$ cat config.mk
export PLATFORM = asap7
export DESIGN_NAME = dcache_ctrl_fsm
export DESIGN_NICKNAME = d
export VERILOG_FILES = /design/src/rtl/dcache_pkg.sv /design/src/rtl/dcache_word_merge.sv /design/src/rtl/dcache_ctrl_fsm.sv
export SDC_FILE = /design/constraint.sdc
export NUM_CORES = 1
export LEC_CHECK = 0
export ABC_AREA = 1
export BUFFER_PORTS_ARGS = -buffer_cell BUFx2_ASAP7_75t_R
export CORE_AREA = 1.2 1.2 42.5 42.7
export CORNER = BC
export DETAILED_ROUTE_END_ITERATION = 8
export DIE_AREA = 0 0 43.7 43.9
export SETUP_SLACK_MARGIN = 15.0
export SLEW_MARGIN = 20
export SYNTH_ARGS = -nofsm -noshare
export SYNTH_HDL_FRONTEND = slang
export SYNTH_HIERARCHICAL = 1
export SYNTH_MINIMUM_KEEP_SIZE = 0
export SYNTH_SLANG_ARGS = --single-unit
export TNS_END_PERCENT = 1
$ cat constraint.sdc
# times in ps, capacitances in fF
create_clock -name clk_i -period 167 [get_ports clk_i]
set_clock_uncertainty 5 [all_clocks]
set_input_delay 8.35 -clock clk_i [delete_from_list [all_inputs] [get_ports clk_i]]
set_output_delay 8.35 -clock clk_i [all_outputs]
set_load 5 [all_outputs]
$ cat src/rtl/dcache_pkg.sv
// dcache_pkg: shared constants, FSM state type and address field helpers for the dcache controller
package dcache_pkg;
    localparam int TAG_W         = 23;
    localparam int IDX_W         = 4;
    localparam int LINE_W        = 256;
    localparam int OFFSET_W      = 5;
    localparam int WORD_IDX_W    = 3;
    localparam int TAG_VALID_BIT = 24;
    localparam int TAG_DIRTY_BIT = 23;

    typedef enum logic [1:0] {IDLE, WRITEBACK, FILL, FILL_DONE} state_e;

    function automatic logic [TAG_W-1:0] addr_tag(input logic [31:0] addr);
        return TAG_W'(addr >> (IDX_W + OFFSET_W));
    endfunction

    function automatic logic [IDX_W-1:0] addr_idx(input logic [31:0] addr);
        return IDX_W'(addr >> OFFSET_W);
    endfunction

    function automatic logic [WORD_IDX_W-1:0] addr_word(input logic [31:0] addr);
        return WORD_IDX_W'(addr >> 2);
    endfunction
endpackage

$ cat src/rtl/dcache_word_merge.sv
// dcache_word_merge: selects one 32-bit word of a cache line and builds the line with that word replaced
//   line_i     : source line (word 0 = bits [31:0])
//   word_idx_i : word index within the line
//   data_i     : replacement word
//   word_o     : selected word of line_i
//   line_o     : line_i with the selected word replaced by data_i
module dcache_word_merge
    import dcache_pkg::*;
(
    input  logic [LINE_W-1:0]     line_i,
    input  logic [WORD_IDX_W-1:0] word_idx_i,
    input  logic [31:0]           data_i,
    output logic [31:0]           word_o,
    output logic [LINE_W-1:0]     line_o
);
    assign word_o = line_i[{word_idx_i, 5'b0} +: 32];

    for (genvar i = 0; i < LINE_W / 32; i++) begin : g_word
        assign line_o[32*i +: 32] = (word_idx_i == WORD_IDX_W'(i)) ? data_i : line_i[32*i +: 32];
    end
endmodule

$ cat src/rtl/dcache_ctrl_fsm.sv
// dcache_ctrl_fsm: 2-way 16-set dcache controller with hit path, write-back/allocate miss FSM and CPU stall
//   clk_i, rst_i          : clock, synchronous active-high reset
//   cpu_*                 : CPU load/store request, load data and stall
//   sram_*                : tag/data SRAM access (index, tag/line write, hit and victim/hit way read-back)
//   mem_*                 : handshaked off-chip line memory (write-back and fill)
//   hit_cnt_o, miss_cnt_o : performance counters, present only when DCACHE_PERF_CNT_EN is defined
module dcache_ctrl_fsm
    import dcache_pkg::*;
(
    input  logic              clk_i,
    input  logic              rst_i,
    input  logic              cpu_req_i,
    input  logic              cpu_write_i,
    input  logic [31:0]       cpu_addr_i,
    input  logic [31:0]       cpu_data_i,
    output logic [31:0]       cpu_data_o,
    output logic              cpu_stall_o,
    output logic [IDX_W-1:0]  sram_addr_o,
    output logic [24:0]       sram_tag_o,
    output logic [LINE_W-1:0] sram_data_o,
    output logic              sram_enable_o,
    output logic              sram_write_o,
    input  logic [24:0]       sram_tag_i,
    input  logic [LINE_W-1:0] sram_data_i,
    input  logic              sram_hit_i,
    output logic              mem_enable_o,
    output logic              mem_write_o,
    output logic [31:0]       mem_addr_o,
    output logic [LINE_W-1:0] mem_data_o,
    input  logic [LINE_W-1:0] mem_data_i,
    input  logic              mem_ack_i,
    output logic [31:0]       hit_cnt_o,
    output logic [31:0]       miss_cnt_o
);
    state_e              state_q, state_d;
    logic [31:0]         wb_addr_q;
    logic [LINE_W-1:0]   wb_data_q, fill_q, merged;
    logic [TAG_W-1:0]    tag;
    logic [IDX_W-1:0]    idx;
    logic                miss, victim_dirty;

    assign tag           = addr_tag(cpu_addr_i);
    assign idx           = addr_idx(cpu_addr_i);
    assign miss          = cpu_req_i & ~sram_hit_i;
    assign victim_dirty  = sram_tag_i[TAG_VALID_BIT] & sram_tag_i[TAG_DIRTY_BIT];
    assign sram_addr_o   = idx;
    assign sram_enable_o = cpu_req_i;

    dcache_word_merge u_merge (
        .line_i     (sram_data_i),
        .word_idx_i (addr_word(cpu_addr_i)),
        .data_i     (cpu_data_i),
        .word_o     (cpu_data_o),
        .line_o     (merged)
    );

    always_comb begin
        state_d      = state_q;
        cpu_stall_o  = 1'b1;
        sram_write_o = 1'b0;
        sram_data_o  = merged;
        sram_tag_o   = {2'b11, tag};
        mem_enable_o = 1'b0;
        mem_write_o  = 1'b0;
        mem_addr_o   = '0;
        mem_data_o   = '0;
        case (state_q)
            IDLE: begin
                cpu_stall_o  = miss;
                sram_write_o = cpu_req_i & sram_hit_i & cpu_write_i;
                if (miss) state_d = victim_dirty ? WRITEBACK : FILL;
            end
            WRITEBACK: begin
                mem_enable_o = 1'b1;
                mem_write_o  = 1'b1;
                mem_addr_o   = wb_addr_q;
                mem_data_o   = wb_data_q;
                if (mem_ack_i) state_d = FILL;
            end
            FILL: begin
                mem_enable_o = 1'b1;
                mem_addr_o   = {tag, idx, {OFFSET_W{1'b0}}};
                if (mem_ack_i) state_d = FILL_DONE;
            end
            FILL_DONE: begin
                sram_write_o = 1'b1;
                sram_data_o  = fill_q;
                sram_tag_o   = {2'b10, tag};
                state_d      = IDLE;
            end
            default: state_d = IDLE;
        endcase
    end

    always_ff @(posedge clk_i) begin
        if (rst_i) state_q <= IDLE;
        else       state_q <= state_d;
    end

    // Victim is captured on the miss cycle so the write-back stays stable while the SRAM read-back may change.
    always_ff @(posedge clk_i) begin
        if (state_q == IDLE && miss) begin
            wb_addr_q <= {sram_tag_i[TAG_W-1:0], idx, {OFFSET_W{1'b0}}};
            wb_data_q <= sram_data_i;
        end
        if (state_q == FILL && mem_ack_i) fill_q <= mem_data_i;
    end

`ifdef DCACHE_PERF_CNT_EN
    logic [31:0] hit_cnt_q, miss_cnt_q;

    always_ff @(posedge clk_i) begin
        if (rst_i) begin
            hit_cnt_q  <= '0;
            miss_cnt_q <= '0;
        end else begin
            if (state_q == IDLE && cpu_req_i && sram_hit_i) hit_cnt_q <= hit_cnt_q + 32'd1;
            if (state_q == IDLE && miss) miss_cnt_q <= miss_cnt_q + 32'd1;
        end
    end

    assign hit_cnt_o  = hit_cnt_q;
    assign miss_cnt_o = miss_cnt_q;
`else
    assign hit_cnt_o  = '0;
    assign miss_cnt_o = '0;
`endif
endmodule

* Yosys cells after proc, flatten, opt, wreduce, memory -nomap -nowiden *
Index checks and enable logic that the tools add are counted.
Widths: inputs -> output; s select.

operators by class
  equal/unequal tests = 13
  shifts and indexed selects = 1
  mux-type cells = 21
  bitwise logic cells = 5
  reduce and logical (&&, ||, !) cells = 6

operators by type and width
  cell                number
  $mux 256            2
  $mux 32             8
  $shiftx 256x9->32   1
  $pmux 32 s2         1
  $mux 24             1
  $eq 3x3->1 const B  4
  $mux 2              4
  $pmux 2 s4          1
  $eq 3x2->1 const B  2
  $ne 2x2->1 const B  3
  $and 1x1->1         4
  $eq 2x2->1 const B  2
  $eq 3x1->1 const B  1
  $logic_not 3->1     1
  $mux 1              3
  $reduce_and 3->1    1
  $eq 2x1->1 const B  1
  $logic_and 1x1->1   2
  $logic_not 2->1     1
  $pmux 1 s2          1
  $reduce_or 2->1     1
  $not 1->1           1

word-level totals
  flip-flop bits (word level) = 541
  bits of input ports = 607
  output and inout port bits = 674
  word-level logic and storage cells = 50

* Longest topological paths before layout *
Gate-level depths: netlist (run 1).

  word-level depth = 4
  gate-level depth with buffers = 8
  mapped depth without buffers = 6

* Hierarchy *
The synthesis (run 1) kept the hierarchy.

modules (own cells, without submodules)
  module             instances  cells an instance  area an instance (µm²)  seq. area each (µm²)
  dcache_ctrl_fsm    1          2780               361.103                 157.756
  dcache_word_merge  1          1138               105.792                 0.000

* Least setup slack after synthesis (run 1) *
No wires, ideal clock.

  path kind = register to register
  start = register state_q[0]
  end = register fill_q[100]
  library setup time = 15.1 ps
  arrival = 165.4 ps
  required time = 146.9 ps
  setup slack = -18.5 ps
  cell stages (with the launch flop) = 8
  path buffers = 2
  period minus slack after synthesis = 185.5 ps
  cell sequence = DFFHQNx1 INVx1 NOR2x1 NAND2x2 BUFx3 BUFx3 NAND2x1 OA21x2

between the ends
  longest elaborated chain between the ends = 2

RTL lines
  what                    line                    text
  from (decl)             dcache_ctrl_fsm.sv:35   state_e state_q, state_d;
  from (signal assigned)  dcache_ctrl_fsm.sv:97   else state_q <= state_d;
  $eq 2x2->1              dcache_ctrl_fsm.sv:106  if (state_q == FILL && mem_ack_i) fill_q <= mem_data_i;
  $logic_and 1x1->1       dcache_ctrl_fsm.sv:106
  to (signal assigned)    dcache_ctrl_fsm.sv:106
  to (decl)               dcache_ctrl_fsm.sv:37   logic [LINE_W-1:0] wb_data_q, fill_q, merged;

Every way passes these cells.
A chain may end at the register's enable or synchronous reset.

* Worst setup path in the final report (run 1) *
  start = register state_q[1]
  end = output mem_data_o[112]

between the ends
  longest elaborated chain between the ends = 2

RTL lines
  what        line                   text
  $eq 2x1->1  dcache_ctrl_fsm.sv:67  case (state_q)
  $mux 256    dcache_ctrl_fsm.sv:67
  to (decl)   dcache_ctrl_fsm.sv:29  output logic [LINE_W-1:0] mem_data_o,

Every way passes these cells.

==> results.md, run 1 <==
* Status: finished, violations left
* Failing checks: negative hold slack, negative setup slack
* Final Cycle Share at 180%
* Sink Count at 541
* GRT Total Usage at 14.7%
* Top_reg_cell synth: DFFHQNx1
* RSZ-0062 raised after global routing: true
* Critical Path Max Stage Delay at 47 ps
* Clock latency on the worst-skew pair at 91 ps
* Reg power frac at 41.6%
* Final max-slew violation count at 0
* Height of the chip at 43.9 um
* Pin count of the biggest net entering global routing at 40
* Clock share of power at 17.1%
* # diodes at 0
* PD cells at 31300 mW/mm^2
* FP Rows at 153
* Crit path max fanout at 9
* Number of max-cap violations at 0
* Crit Path Class: reg -> out
* Count leader, synth: NAND2x1
* Die area at 0.00192 mm^2
* CP cell instances: BUFx6f, INVx1, NOR2x1, INVx4, BUFx6f, BUFx12f, BUFx6f, NOR2x1, BUFx2
* Clock transition at path regs at 16 ps
* CTS tree: built
* Hold_ws at -33.6 ps
* YS warnings at 33
* Total CTS buffers at 30
* Design area at 776 um^2
* Drt total wl at 27000 um
* 1st-iter DRT viols at 969
* H-tree levels at 1
* Synth cell count leaders: NAND2x1, NOR2x1, DFFHQNx1
* DP HPWL at 19400 um
* Top-area cell type share of the netlist area at 33.8%
* Mapped Area at 467 um^2
* Final nets at 8201
* Grt ovf at 0
* Worst vdd ir at 12.0 mV
* Largest area contributor in the netlist: DFFHQNx1
* Endpoint type of the worst setup path: primary output
* Filler cells at 7461
* Core area at 0.00170 mm^2
* Placed Instance Area at 571 um^2
* Buffers and inverters on the worst path at 7
* Ratio of cells with drive above 1 in the final layout at 60.3%
* Sequential-to-total area share from yosys stat at 33.8%
* Combinational power share at 41.3%
* Pint at 15.9 mW
* Area grow syn2layout at 66.2%
* Routed Antenna Nets at 0
* Slowest cell on the critical path: DFFHQNx1
* Hold/Removal Path Class: in -> reg
* P_leak at 495 nW
* Worst Slack Setup Final at -133 ps
* DR vias at 56000
* # DRC at 0
* WL per Instance at 3.38 um
* IO Pins at 1281
* CTS Buffer Depth at 3
* Worst rel slew slack at 68.0%
* Startpoint types: register
* Synth unique cells at 26
* Syn Inst Count at 3918
* Final Wtd Congestion at 0.624
* Worst Path Required at 154 ps
* Top cells by area, synth: DFFHQNx1, NAND2x1, NOR2x1, OA21x2, AO21x1
* Number of synthesized register bits at 541
* Top Family by Delay on Critical Path: buffers and inverters
* Final core occ at 45.5%
* Sw frac at 34.7%
* Die X at 43.7 um
* Vias in the first global route at 42600
* Initial core utilization at 27.4%
* Net Sw Power at 8.42 mW
* Root Driver: BUFx8
* Vias per inst at 7.00
* Worst path most repeated cell: BUFx6f
* Fraction of registers with async set/reset at 0%
* Fmax achieved at 3330 MHz
* First-pass DRT Iterations at 5
* Final setup violation count at 1117
* First-pass GRT wire length at 32200 um
* Post-synthesis area per instance at 0.119 um^2
* IO buf count at 1208
* Final Hold Viols at 291
* Min cycle time layout at 300 ps
* Slew of the pin with the lowest slew margin at 102 ps
* Crit path DAT at 287 ps
## cells in the final DEF, fill, tap and decap left out
| master | instances |
|---|---|
| BUFx12f | 40 |
| OAI21x1 | 65 |
| CKINVDCx8 | 2 |
| BUFx2 | 3339 |
| BUFx16f | 28 |
| INVx5 | 3 |
| AO22x1 | 27 |
| AO21x2 | 10 |
| BUFx3 | 437 |
| BUFx24 | 4 |
| DFFHQNx1 | 540 |
| NOR2x1 | 764 |
| BUFx4 | 3 |
| NAND2x1 | 804 |
| CKINVDCx5p33 | 1 |
| BUFx4f | 16 |
| BUFx8 | 3 |
| AO21x1 | 530 |
| TIELOx1 | 69 |
| NAND3x1 | 2 |
| INVx2 | 1 |
| TIEHIx1 | 1 |
| OA21x2 | 512 |
| BUFx6f | 149 |
| INVx3 | 6 |
| NOR2x2 | 11 |
| INVx4 | 2 |
| NAND2x2 | 10 |
| XOR2x2 | 1 |
| BUFx10 | 4 |
| BUFx12 | 6 |
| INVx1 | 63 |
| DFFHQNx2 | 1 |
| AND3x1 | 28 |
| INVx6 | 2 |
| AOI21x1 | 132 |
| AND2x4 | 2 |
## routing by layer
metal | GRT usage [%] | wire (um)
M6 | 0.235 | 66
M5 | 4.03 | 1450
M2 | 30.7 | 8370
M7 | 0 | 3
M4 | 8.43 | 4570
M3 | 28.7 | 12600
## cell type report
type / instances / area (um^2) / share of cell area [%]
repair buffers: 3984 / 317 / 40.9
clock inverters: 11 / 1.65 / 0.212
multi-input cells: 2898 / 270 / 34.7
tie cells: 70 / 3.06 / 0.395
well taps: 383 / 11.2 / 1.44
inverters: 69 / 3.28 / 0.423
clock buffers: 45 / 12.4 / 1.60
flip-flops and latches: 541 / 158 / 20.3
## power by group through the flow
stage | logic, mW | clock network (mW) | registers (mW)
after CTS | 9.13 | 4.18 | 10.0
final | 10.0 | 4.14 | 10.1
after global routing | 10.3 | 4.27 | 10.2
after global placement | 8.24 | 0 | 10.2
after floorplan | 6.41 | 0 | 9.99
after detailed placement | 8.29 | 0 | 10.2
## tightest hold or removal path: stages
cell and delay [ps]:
BUFx2 11, BUFx2 13, BUFx2 13, OA21x2 16
## cells by family after synthesis
group,share of synthesized area [%]
simple gates,30.6
compound gates,27.0
flops,33.8
buf+inv,8.57
other cells,0.0187
xor+xnor,0.0344
## per-stage QoR
step | setup slack, ps | hold slack (ps) | total power [mW] | std cells | setup TNS [ps]
global placement | -51.4 | 14.6 | 18.4 | 5482 | -31177
CTS | -147 | -70.3 | 23.3 | 6662 | -104026
finish | -133 | -33.6 | 24.3 | 8001 | -93149
global route | -147 | -41.8 | 24.7 | 8001 | -105917
floorplan | -7.53 | -1.92 | 16.4 | 3986 | -4619
detailed placement | -47.0 | 14.6 | 18.5 | 5482 | -31502
## state kept, by name (all words and copies together) (netlist names)
name	count
wb_addr_q	27
fill_q	256
state_q	2
wb_data_q	256
## worst paths after layout
| check | cells after the start | slack (ps) | endpoint | startpoint |
|---|---|---|---|---|
| hold reg to reg | 2 | 40 | wb_addr_q[7] | wb_addr_q[7] |
| setup / recovery | 9 | -133 | mem_data_o[112] | state_q[1] |
| setup reg to reg | 8 | -72 | wb_data_q[114] | state_q[1] |
| hold / removal | 4 | -34 | fill_q[140] | mem_data_i[140] |
## repair_timing
action                                  4_1_cts  5_1_grt
cloned                                        4        2
endpoints found under the setup margin     1117     1117
resized for setup                           360       64
hold buffers                               1111     1336
endpoints found under the hold margin       541      539
pin swaps                                     1        1
setup buffers                                 9        1
Note: power is estimated with default switching activity, not from simulation.
==> run 2: changes to the inputs <==
--- a/config.mk
+++ b/config.mk
@@ -9,6 +9,7 @@
 export BUFFER_PORTS_ARGS = -buffer_cell BUFx2_ASAP7_75t_R
 export CORE_AREA = 1.2 1.2 42.5 42.7
 export CORNER = BC
+export CTS_CLUSTER_SIZE = 30
 export DETAILED_ROUTE_END_ITERATION = 8
 export DIE_AREA = 0 0 43.7 43.9
 export SETUP_SLACK_MARGIN = 15.0
@@ -18,4 +19,4 @@
 export SYNTH_HIERARCHICAL = 1
 export SYNTH_MINIMUM_KEEP_SIZE = 0
 export SYNTH_SLANG_ARGS = --single-unit
-export TNS_END_PERCENT = 1
+export TNS_END_PERCENT = 10
==> run 2 against run 1 <==
Compared with the run above:
- the flow still finishes with violations (negative hold slack, negative setup slack)
- global-route usage about the same
- cell count about the same
- combinational power is essentially flat
- power is 0.85% higher
- critical path type unchanged
- sequential share of layout area rose by 0.071 points
- critical path depth is 1 lower
- worst setup slack gained 0.96 ps
- design area down 0.35%
==> results.md, run 2 (same netlist as run 1, synthesis figures left out) <==
* Status: finished, violations left
* Failing checks: negative hold slack, negative setup slack
* Post-placement cell count at 5477
* Final Cycle Share at 179%
* PD cells at 31700 mW/mm^2
* Sink Count at 541
* Vias per inst at 6.99
* Crit Path Class: reg -> out
* DR vias at 56000
* Final max-slew violation count at 0
* P_leak at 491 nW
* CP startpoint: state_q[0]
* Top Registers: fill_q: 256 flops, wb_data_q: 256 flops, wb_addr_q: 27 flops
* Hold/Removal Path Class: in -> reg
* Final Hold Viols at 288
* Buffers and inverters on the worst path at 6
* 1st-iter DRT viols at 973
* Grt ovf at 0
* Area grow syn2layout at 65.6%
* Pin count of the biggest net entering global routing at 62
* Commonest cells after routing, fill and taps aside: BUFx2, NAND2x1, NOR2x1
* Critical Path Sink: mem_data_o[118]
* Final nets at 8206
* Filler cells at 7567
* Worst path most repeated cell: BUFx12f
* Routed Antenna Nets at 0
* Reg2Reg Depth at 8
* IO Pins at 1281
* Root Driver: BUFx8
* CP Depth at 8
* R2R Path Start: state_q[1]
* IO buf count at 1208
* Hold_ws at -34.6 ps
* Worst Path Required at 154 ps
* GRT Total Usage at 14.7%
* Die X at 43.7 um
* # DRC at 0
* RSZ-0062 raised after global routing: true
* Worst reg2reg endpoint: wb_data_q[237]
* Slew of the pin with the lowest slew margin at 137 ps
* Crit path DAT at 286 ps
* Drt total wl at 27300 um
* Wl on M2 at 8470 um
* Reg-to-reg setup timing slack at -91 ps
* Final setup violation count at 1117
* FP Rows at 153
* CTS Buffer Depth at 3
* Final Wtd Congestion at 0.633
* Endpoint type of the worst setup path: primary output
* First-pass DRT Iterations at 4
* CP cell instances: BUFx3, NOR2x2, INVx4, BUFx6f, BUFx12f, BUFx12f, NOR2x1, BUFx2
* Most common cell after layout, fill and taps aside: BUFx2
* Worst vdd ir at 13.2 mV
* CTS tree: built
* Number of max-cap violations at 0
* Top Family by Delay on Critical Path: buffers and inverters
* DP HPWL at 19600 um
* H-tree levels at 1
* Die area at 0.00192 mm^2
* Min cycle time layout at 299 ps
* Clock transition at path regs at 15 ps
* Vias in the first global route at 41900
* Critical Path Max Stage Delay at 49 ps
* Fmax achieved at 3340 MHz
* Initial core utilization at 27.4%
* Crit path max fanout at 15
* Startpoint types: register
* Total power at 24.5 mW
* Worst Slack Setup Final at -132 ps
* Worst rel slew slack at 57.1%
* Final core occ at 45.4%
* # diodes at 0
* Total CTS buffers at 30
* Routed wl M4 at 4320 um
* First-pass GRT wire length at 32100 um
* Height of the chip at 43.9 um
* WL per Instance at 3.41 um
* M3 wire length at 12700 um
* Clock latency on the worst-skew pair at 89 ps
* Ratio of cells with drive above 1 in the final layout at 60.4%
* Final cell count without fillers at 8006
* Core area at 0.00170 mm^2
* Slowest cell on the critical path: DFFHQNx2
## run 2: report_power, final
group	internal (mW)	switching, mW
combinational	5.25	4.67
clock	2.48	1.99
sequential	8.33	1.76
## run 2: cell type report
class	count	area, um^2	share of cell area, %
clock buffers	46	14.0	1.81
clock inverters	10	1.71	0.221
inverters	69	3.31	0.428
multi-input cells	2898	270	34.9
flip-flops and latches	541	158	20.4
well taps	383	11.2	1.44
tie cells	70	3.06	0.396
repair buffers	3989	313	40.4
## run 2: worst min path at each step
stage	cells after the start	slack (ps)	endpoint	startpoint
after floorplan	1	-2	state_q[1]	rst_i
after global placement	2	13	state_q[1]	rst_i
after detailed placement	2	14	state_q[1]	rst_i
after CTS	4	-70	fill_q[86]	mem_data_i[86]
after global routing	5	-41	wb_addr_q[30]	sram_tag_i[21]
final	5	-35	wb_addr_q[15]	sram_tag_i[6]
## run 2: worst reg2reg max path: stages (launching register included)
cell and delay [ps]:
DFFHQNx1 45, BUFx3 18, BUFx3 15, AND2x4 15, NAND2x2 10, BUFx6f 21, BUFx24 22, NAND2x1 69
OA21x2 19
## run 2: repair_timing
action                                 in CTS  in global routing
endpoints found under the hold margin     541                541
setup endpoints to repair                1117               1117
setup buffers                               8                  6
pin swaps                                   0                  3
hold buffers                             1109               1336
cloned                                      1                 13
resized for setup                          61                113
## run 2: through the flow
| step | instance area [um^2] | TNS [ps] | hold WS [ps] | setup slack [ps] |
|---|---|---|---|---|
| floorplan | 471 | -4486 | -1.92 | -7.53 |
| global placement | 570 | -35501 | 13.4 | -61.3 |
| detailed placement | 570 | -34238 | 14.4 | -55.7 |
| CTS | 670 | -107894 | -69.7 | -150 |
| global route | 773 | -108154 | -40.5 | -148 |
| finish | 773 | -95687 | -34.6 | -132 |
## run 2: per-layer routing
metal	track usage, %	share of wire [%]	up-vias
M6	0.106	0.15	6
M5	4.74	6.4	40
M4	7.76	16	1242
M3	29.0	47	5346
M1	-	-	19900
M7	0	0.018	-
M2	30.3	31	29400
==> run 3: changes to the inputs <==
--- a/config.mk
+++ b/config.mk
@@ -12,6 +12,7 @@
 export CTS_CLUSTER_SIZE = 30
 export DETAILED_ROUTE_END_ITERATION = 8
 export DIE_AREA = 0 0 43.7 43.9
+export PLACE_DENSITY = 0.63
 export SETUP_SLACK_MARGIN = 15.0
 export SLEW_MARGIN = 20
 export SYNTH_ARGS = -nofsm -noshare
==> run 3 against run 2 <==
Compared with the run above:
- the flow still finishes with violations (negative hold slack, negative setup slack)
- clock power decreased by 6.7%
- sequential cell count unchanged
- routed wire length increased by 5.1%
- global-route usage increased by 0.17 points
- first-iteration DRC count increased by 15%
- largest power group is now combinational cells
- highest routed layer unchanged
==> results.md, run 3 (same netlist as run 1, synthesis figures left out) <==
* Status: finished, violations left
* Failing checks: negative hold slack, negative setup slack
* First-pass GRT wire length at 32500 um
* Total power at 24.8 mW
* Final Cycle Share at 184%
* R2R Path Start: state_q[1]
* Hold_sp: sram_tag_i[20]
* Worst Hold Path EP: wb_addr_q[29]
* Crit path max fanout at 11
* Final nets at 8273
* WL per Instance at 3.55 um
* Commonest cells after routing, fill and taps aside: BUFx2, NAND2x1, NOR2x1
* CP cell instances: NOR2x2, INVx6, BUFx12f, BUFx6f, BUFx12f, NOR2x1, AO21x1, BUFx3
* Combinational power share at 41.8%
* P_leak at 519 nW
* Worst Path Required at 154 ps
* 1st-iter DRT viols at 1115
* # diodes at 0
* Fmax achieved at 3250 MHz
* Clock transition at path regs at 19 ps
* Area grow syn2layout at 69.9%
* Hold_ws at -34.4 ps
* Core area at 0.00170 mm^2
* Final Wtd Congestion at 0.632
* Worst Slack Setup Final at -140 ps
* Worst reg2reg endpoint: wb_data_q[212]
* Endpoint type of the worst setup path: primary output
* Clock latency on the worst-skew pair at 92 ps
* H-tree levels at 1
* CTS Buffer Depth at 3
* Hold Path Depth at 5
* Pin count of the biggest net entering global routing at 41
* Final core occ at 46.6%
* Critical Path Max Stage Delay at 52 ps
* Height of the chip at 43.9 um
* Final Hold Viols at 302
* Startpoint types: register
* Top Registers: fill_q: 256 flops, wb_data_q: 256 flops, wb_addr_q: 27 flops
* Drt total wl at 28600 um
* Place WS at -44.2 ps
* Crit Path Class: reg -> out
* Reg-to-reg setup timing slack at -74 ps
* Placed Instance Area at 573 um^2
* CTS tree: built
* Final setup violation count at 1117
* Pint at 16.0 mW
* Worst vdd ir at 13.5 mV
* # DRC at 0
* Routed Antenna Nets at 0
* Final max-slew violation count at 0
* IO buf count at 1208
* First-pass DRT Iterations at 7
* RSZ-0062 raised after global routing: true
* Root Driver: BUFx8
* Slowest cell on the critical path: DFFHQNx2
* Net Sw Power at 8.80 mW
* Filler cells at 7126
* Clock share of power at 16.8%
* Hold/Removal Path Class: in -> reg
* IO Pins at 1281
* Die area at 0.00192 mm^2
* Crit path DAT at 294 ps
* DP HPWL at 19700 um
* DR vias at 57700
* GRT Total Usage at 14.8%
* Vias in the first global route at 42500
* Design area at 793 um^2
* Total CTS buffers at 30
* Number of max-cap violations at 0
* PD cells at 31200 mW/mm^2
* Min cycle time layout at 307 ps
* Reg power frac at 41.4%
* Worst path most repeated cell: BUFx12f
* Vias per inst at 7.15
* Worst rel slew slack at 58.9%
* Reg2Reg Depth at 9
* Slew of the pin with the lowest slew margin at 131 ps
* FP Rows at 153
* Die X at 43.7 um
* Sink Count at 541
* Initial core utilization at 27.4%
* Most common cell after layout, fill and taps aside: BUFx2
* Grt ovf at 0
* Sw frac at 35.5%
* Ratio of cells with drive above 1 in the final layout at 61.6%
run 3: power groups by stage:
stage                     clock, mW  sequential, mW  combinational, mW
after floorplan                   0            9.99               6.41
after global placement            0            10.2               8.27
after detailed placement          0            10.2               8.32
after CTS                      4.17            10.1               9.00
after global routing           4.26            10.3               10.6
final                          4.17            10.3               10.4
run 3: how the worst max path moves through the flow:
stage	start	endpoint	cells after the start
after floorplan	state_q[1]	sram_data_o[101]	7
after global placement	state_q[0]	wb_data_q[127]	8
after detailed placement	state_q[0]	wb_data_q[126]	8
after CTS	state_q[1]	mem_data_o[148]	8
after global routing	state_q[0]	sram_data_o[185]	8
final	state_q[0]	sram_data_o[185]	8
run 3: per-layer routing:
layer	global-route usage [%]	wire [um]	vias up
M7	0.345	90	-
M1	-	-	20100
M4	7.82	4950	1382
M6	0.0225	94	18
M5	4.63	2010	46
M2	31.1	8360	30000
M3	28.9	13100	6187
run 3: worst max-delay path, delay by kind of cell, from the launching register on:
family / cells / cell delay (ps)
AO/OA/AOI/OAI: 1 / 21
buffers and inverters: 5 / 78
AND/OR/NAND/NOR: 2 / 30
flip-flops: 1 / 52
run 3: area by class of cell:
| class | instances | area, um^2 | area share (%) |
|---|---|---|---|
| clock buffers | 42 | 12.1 | 1.52 |
| clock inverters | 13 | 2.26 | 0.285 |
| multi-input cells | 2898 | 274 | 34.5 |
| repair buffers | 4055 | 330 | 41.5 |
| flip-flops and latches | 541 | 158 | 19.9 |
| well taps | 383 | 11.2 | 1.41 |
| inverters | 69 | 3.34 | 0.421 |
| repair inverters | 1 | 0.146 | 0.0184 |
| tie cells | 70 | 3.06 | 0.386 |
run 3: timing repair:
action / in CTS / in global routing
hold buffers: 1115 / 1348
setup endpoints to repair: 1117 / 1117
cloned: 3 / 28
setup buffers: 5 / 22
gates resized for setup: 125 / 510
endpoints found under the hold margin: 541 / 541
pin swaps: 1 / 5
run 3: stage by stage:
stage	hold WS, ps	setup TNS (ps)	std cells
global placement	13.6	-29803	5496
global route	-38.7	-102296	8072
detailed placement	13.5	-29615	5496
finish	-34.4	-94380	8072
CTS	-73.3	-108455	6674
floorplan	-1.92	-4486	3986
